File: config.mk
export PLATFORM = asap7
export DESIGN_NAME = multicycle_controller
export DESIGN_NICKNAME = d
export VERILOG_FILES = /design/src/rtl/multicycle_controller.sv
export SDC_FILE = /design/constraint.sdc
export NUM_CORES = 1
export LEC_CHECK = 0
export ABC_AREA = 1
export BUFFER_PORTS_ARGS = -buffer_cell BUFx4_ASAP7_75t_R
export CORE_MARGIN = 1.2
export CORE_UTILIZATION = 38
export CORNER = TC
export CTS_BUF_LIST = BUFx4_ASAP7_75t_R
export DETAILED_ROUTE_END_ITERATION = 16
export HOLD_SLACK_MARGIN = 5.0
export SLEW_MARGIN = 20
export SYNTH_ARGS = -nofsm -noshare
export SYNTH_HDL_FRONTEND = slang
export SYNTH_SLANG_ARGS = --single-unit
File: constraint.sdc
# times in ps, capacitances in fF
create_clock -name clk -period 540 [get_ports clk]
set_input_delay 54 -clock clk [delete_from_list [all_inputs] [get_ports clk]]
set_output_delay 54 -clock clk [all_outputs]
set_load 2 [all_outputs]
File: src/rtl/multicycle_controller.sv
// Multicycle RV32IM control FSM. Walks BOOT -> IF -> ID -> EX -> (MEM) -> (WB)
// and back to IF, or parks in TRAP on an illegal encoding or an MU timeout.
// The instruction class and the ALU/MU/result-mux selects are captured at the
// end of ID. Every datapath control is decoded from that captured state. The
// only exceptions are the branch PC select and the store PC write, which
// follow br_taken and dmem_ready in the same cycle.
module multicycle_controller #(
  parameter int pcmux_N     = 3,
  parameter int ifuresctl_N = 2,
  parameter int EX_TIMEOUT  = 64
) (
  input  logic                           clk,
  input  logic                           rstn,
  input  logic [6:0]                     opcode,
  input  logic [2:0]                     func3,
  input  logic [1:0]                     func7b50,
  input  logic                           imem_ready,
  input  logic                           dmem_ready,
  input  logic                           ex_done,
  input  logic                           br_taken,
  output logic [$clog2(pcmux_N)-1:0]     pcmuxctl,
  output logic                           pcnextctl,
  output logic                           instrre,
  output logic                           regre,
  output logic                           regwe,
  output logic                           dmemre,
  output logic                           dmemwe,
  output logic [3:0]                     aluctl,
  output logic [1:0]                     mulctl,
  output logic [$clog2(ifuresctl_N)-1:0] ifuresctl,
  output logic                           ex_start,
  output logic                           illegal,
  output logic [2:0]                     state_o
);

  localparam int PCW = $clog2(pcmux_N);
  localparam int IFW = $clog2(ifuresctl_N);

  localparam logic [6:0] OP_R      = 7'b0110011;
  localparam logic [6:0] OP_I      = 7'b0010011;
  localparam logic [6:0] OP_LOAD   = 7'b0000011;
  localparam logic [6:0] OP_STORE  = 7'b0100011;
  localparam logic [6:0] OP_BRANCH = 7'b1100011;
  localparam logic [6:0] OP_JAL    = 7'b1101111;
  localparam logic [6:0] OP_JALR   = 7'b1100111;
  localparam logic [6:0] OP_LUI    = 7'b0110111;
  localparam logic [6:0] OP_AUIPC  = 7'b0010111;

  localparam logic [3:0] ALU_ADD   = 4'b0000;
  localparam logic [3:0] ALU_SUB   = 4'b1000;
  localparam logic [3:0] ALU_PASSB = 4'b1111;

  typedef enum logic [2:0] {
    S_IF   = 3'b000,
    S_ID   = 3'b001,
    S_EX   = 3'b010,
    S_MEM  = 3'b011,
    S_WB   = 3'b100,
    S_BOOT = 3'b101,
    S_TRAP = 3'b111
  } state_t;

  typedef enum logic [2:0] {
    C_ALU, C_LOAD, C_STORE, C_BRANCH, C_JAL, C_JALR
  } op_class_t;

  state_t           state;
  op_class_t        cls_q;
  logic [3:0]       alu_q;
  logic [1:0]       mul_q;
  logic [IFW-1:0]   ifu_q;
  logic             is_m_q;
  logic [6:0]       ex_cnt;

  op_class_t        dec_cls;
  logic [3:0]       dec_alu;
  logic [1:0]       dec_mul;
  logic [IFW-1:0]   dec_ifu;
  logic             dec_m;
  logic             dec_illegal;
  state_t           ex_next;

  // Instruction decode from the raw fields; only sampled at the end of ID.
  always_comb begin
    // NOTE: every output of a combinational block gets a default first, so no
    // path through the case can leave it unassigned and infer a latch.
    dec_cls     = C_ALU;
    dec_alu     = ALU_ADD;
    dec_mul     = '0;
    dec_ifu     = '0;
    dec_m       = 1'b0;
    dec_illegal = 1'b0;
    case (opcode)
      OP_R: begin
        dec_alu = {func7b50[1], func3};
        if (func7b50 == 2'b11) begin
          dec_illegal = 1'b1;
        end else if (func7b50[0]) begin
          // M extension: there is no divider, so divide/remainder traps.
          dec_m       = 1'b1;
          dec_mul     = func3[1:0];
          dec_ifu     = IFW'(1);
          dec_illegal = func3[2];
        end
      end
      OP_I:      dec_alu = {(func3 == 3'b101) & func7b50[1], func3};
      OP_LOAD:   dec_cls = C_LOAD;
      OP_STORE:  dec_cls = C_STORE;
      OP_BRANCH: begin
        dec_cls = C_BRANCH;
        dec_alu = ALU_SUB;
      end
      OP_JAL:    dec_cls = C_JAL;
      OP_JALR:   dec_cls = C_JALR;
      OP_LUI:    dec_alu = ALU_PASSB;
      OP_AUIPC:  dec_alu = ALU_ADD;
      default:   dec_illegal = 1'b1;
    endcase
  end

  // Successor of EX once the operation has finished.
  always_comb begin
    case (cls_q)
      C_LOAD, C_STORE: ex_next = S_MEM;
      C_BRANCH:        ex_next = S_IF;
      default:         ex_next = S_WB;
    endcase
  end

  // State sequencing, decode capture and the MU wait counter.
  always_ff @(posedge clk or negedge rstn) begin
    if (!rstn) begin
      // NOTE: sequential state uses non-blocking assignments so every register
      // samples pre-edge values regardless of statement order.
      state  <= S_BOOT;
      cls_q  <= C_ALU;
      alu_q  <= '0;
      mul_q  <= '0;
      ifu_q  <= '0;
      is_m_q <= 1'b0;
      ex_cnt <= '0;
    end else begin
      case (state)
        S_BOOT: state <= S_IF;
        S_IF:   if (imem_ready) state <= S_ID;
        S_ID: begin
          cls_q  <= dec_cls;
          alu_q  <= dec_alu;
          mul_q  <= dec_mul;
          ifu_q  <= dec_ifu;
          is_m_q <= dec_m;
          ex_cnt <= '0;
          state  <= dec_illegal ? S_TRAP : S_EX;
        end
        S_EX: begin
          ex_cnt <= ex_cnt + 7'd1;
          if (!is_m_q || ex_done)                   state <= ex_next;
          else if (ex_cnt == 7'(EX_TIMEOUT - 1))    state <= S_TRAP;
        end
        S_MEM:  if (dmem_ready) state <= (cls_q == C_LOAD) ? S_WB : S_IF;
        S_WB:   state <= S_IF;
        S_TRAP: state <= S_TRAP;
        default: state <= S_BOOT;
      endcase
    end
  end

  // Datapath controls decoded from the current state and captured decode.
  always_comb begin
    pcmuxctl  = '0;
    pcnextctl = 1'b0;
    instrre   = 1'b0;
    regre     = 1'b0;
    regwe     = 1'b0;
    dmemre    = 1'b0;
    dmemwe    = 1'b0;
    aluctl    = '0;
    mulctl    = '0;
    ifuresctl = '0;
    ex_start  = 1'b0;
    illegal   = 1'b0;
    case (state)
      S_IF: instrre = 1'b1;
      S_ID: regre   = 1'b1;
      S_EX: begin
        aluctl    = alu_q;
        mulctl    = mul_q;
        ifuresctl = ifu_q;
        ex_start  = is_m_q && (ex_cnt == '0);
        if (cls_q == C_BRANCH) begin
          pcnextctl = 1'b1;
          pcmuxctl  = br_taken ? PCW'(1) : '0;
        end
      end
      S_MEM: begin
        aluctl    = alu_q;
        mulctl    = mul_q;
        ifuresctl = ifu_q;
        dmemre    = (cls_q == C_LOAD);
        dmemwe    = (cls_q == C_STORE);
        pcnextctl = (cls_q == C_STORE) && dmem_ready;
      end
      S_WB: begin
        aluctl    = alu_q;
        mulctl    = mul_q;
        ifuresctl = ifu_q;
        regwe     = 1'b1;
        pcnextctl = 1'b1;
        case (cls_q)
          C_JAL:   pcmuxctl = PCW'(1);
          C_JALR:  pcmuxctl = PCW'(2);
          default: pcmuxctl = '0;
        endcase
      end
      S_TRAP: illegal = 1'b1;
      default: ;
    endcase
  end

  assign state_o = state;

endmodule

==> impl_results.md <==
* Crit-path max FO at 4
* M2 WL at 176 µm
* Die area at 103 µm²
* Gp weighted congestion at 0.540
* Netlist cell types at 33
* F_max at 2.89 GHz
* # diodes at 0
* Synthesis warning total at 1
* M4 wire len at 28 µm
* Synth area leaders: DFFASRHQNx1 33%, NAND2x1 6.5%, NOR2x1 5.8%, INVx1 5.2%, AND2x2 5.0%
* Synthesis-to-layout area growth at 26.7%
* CTS tree: built
* Async SR Flop Fraction at 100%
* Power per cell area at 8690 mW/mm²
* Post-CTS Setup Bufs at 0
* Mapped Area at 22.8 µm²
* Min-delay worst type: in2async
* Status: complete, no violations
* Clock skew at 3.15 ps
* CTS Root Cell: BUFx4
* Clk Latency, worst-skew pair at 53 ps
* Fillers at 356
* Top FF cell, synth: DFFASRHQNx1
* Unrepaired setup endpoints after global routing: false
* Hold Buf Count CTS at 1
* Max-Cap Viols at 0
* Stages on the worst setup path at 7
* Die Ht at 10.1 µm
* Post-synthesis sequential area ratio at 33.3%
* Synth area leader: DFFASRHQNx1
* CP Buf/Inv Count at 2
* Routed WL per cell at 1.46 µm
* Slowest stage delay, CP at 78 ps
* Gate Count Post-Synth at 180
* #FFs+latches synth at 20
* Top delay family on crit path: simple AND/OR/NAND/NOR gates
* I/O Pins at 38
* Final max-slew violation count at 0
* Port Buffers at 37
* Final hold violations at 0
* Drt pass-1 iters at 2
* Fin crit share at 64.1%
* Antenna-violating nets left at 0
* DRC violations left at 0
* Vias in the first global route at 1,600
* Crit. End Element: output port
* Largest net degree at the start of global routing at 21
* Final non-filler cell total at 292
* Clock buffer depth at 2
* Die X at 10.1 µm
* Post-DP HPWL at 354 µm
* Dpl cells at 287
* GRT Overall Usage at 5.39%
* Post-synth top cells: 27 x INVx1, 20 x DFFASRHQNx1, 17 x NAND2x1
* DR vias/cell at 5.71
* DR WL M3 at 196 µm
* Count leader, synth: INVx1
* Worst EP required at 486 ps
* Fraction of layout cells with a size suffix above 1 at 33.5%
* Setup tns final at 0 ps
* Relative max-transition margin at 72.8%
* Clock Pin Slew Worst Setup and Hold Paths at 24 ps
* TritonCTS buffer count at 3
* GRT Residual Overflow at 0
* Worst Tran Pin Value at 86.9 ps
* Critical path's slowest cell: DFFASRHQNx1
* Vias at 1,667
* Global-route wire length before repair at 708 µm
* Mapped Avg Cell Area at 0.127 µm²
* Initial Util at 39.3%
* Leak at 22.7 nW
* Placement Cell Area at 28.4 µm²
* Endpoints failing setup at 0
* Peak VDD IR at 1420 µV
* Cell Chain, Critical Path: INVx1 -> NOR2x1 -> NAND2x1 -> NOR2x2 -> AND2x2 -> OR3x1 -> BUFx4
* Arr. time, crit path at 292 ps
* Clk sinks at 20
* Core area at 58.0 µm²
* # rows at 28
* CP Launch Type: register
* WS Path Type: reg2out
* Iteration-0 DRC Markers at 8
* Post-layout min period at 346 ps
* Total Wirelength at 426 µm
* R2R depth at 6
* PostCTS Resize Cnt at 0
* H-tree Lvls at 1
* Nets at 255
* Synth top area share at 33.3%
* Design Area, Final at 28.9 µm²
## logic make-up (layout without fill, tap and decap cells)
| logic type | count (synthesis) | after routing | share of synthesized area, % |
|---|---|---|---|
| DFF | 20 | 20 | 33.3 |
| AOI/OAI and AO/OA | 39 | 39 | 19.3 |
| xor gates and xnor gates | 1 | 1 | 0.704 |
| other | 1 | 20 | 0.192 |
| buffers and inverters | 39 | 76 | 10.4 |
| and+or+nand+nor | 80 | 80 | 36.1 |
## sequential cells by signal, indices dropped and copies added (netlist names)
register,count
mul_q,2
cls_q,3
ex_cnt,7
state_o,3
alu_q,4
is_m_q,1
## layout by cell type (no fill, tap or decap), drive strengths merged, types with 2 or more instances in the layout
| cell | n |
|---|---|
| OA21 | 5 |
| NOR2 | 19 |
| AO21 | 10 |
| AOI21 | 8 |
| NOR3 | 2 |
| BUF | 41 |
| NAND2 | 19 |
| AND4 | 5 |
| INV | 35 |
| AO32 | 3 |
| OAI21 | 6 |
| AND3 | 11 |
| TIEHI | 20 |
| DFFASRHQN | 20 |
| AOI22 | 4 |
| NAND3 | 5 |
| OR3 | 4 |
| OAI22 | 2 |
| AND2 | 14 |
## final cells by class
cell class,count,area [µm²],area share (%)
Multi-Input combinational cell,120,12.8,44.3
Sequential cell,20,7.58,26.3
Timing Repair Buffer,38,3.85,13.3
Inverter,34,1.76,6.11
Tap cell,56,1.63,5.66
Tie cell,20,0.875,3.03
Clock buffer,3,0.306,1.06
Clock inverter,1,0.0729,0.253
## stage by stage
| step | power (W) | worst slack, ps | hold WS [ps] | util, % |
|---|---|---|---|---|
| after floorplan | 0.000198 | 280 | 27.3 | - |
| after global placement | 0.000228 | 256 | 58.7 | 49.0 |
| after detailed placement | 0.000228 | 253 | 58.2 | 49.0 |
| after CTS | 0.000253 | 192 | 19.2 | 49.8 |
| after global routing | 0.000263 | 183 | 19.6 | 49.8 |
| final | 0.000251 | 194 | 19.5 | 49.8 |
## per-layer routing
layer / GRT usage, % / share of wire (%) / vias to the layer above
M5: 2.35 / 5.9 / 0
M3: 10.1 / 46 / 67
M2: 12.3 / 41 / 900
M6: 0 / 0 / 0
M7: 0 / 0 / -
M4: 1.65 / 6.6 / 25
M1: - / - / 675
## where the power goes
part | switching [W] | internal [W]
registers | 0.0000190 | 0.0000535
logic | 0.0000822 | 0.0000708
clock network | 0.0000142 | 0.0000109
## worst paths after layout
| kind | from | end | slack, ps |
|---|---|---|---|
| setup / recovery | cls_q[2] | pcnextctl | 194 |
| hold / removal | rstn | state_o[1] | 19 |
| setup reg to reg | state_o[0] | alu_q[0] | 280 |
| hold reg to reg | alu_q[1] | alu_q[1] | 57 |
| max in group asynchronous | rstn | state_o[0] | 485 |
| min in group clk | func3[0] | mul_q[0] | 26 |
No activity file was read; power rests on OpenSTA's default activity.
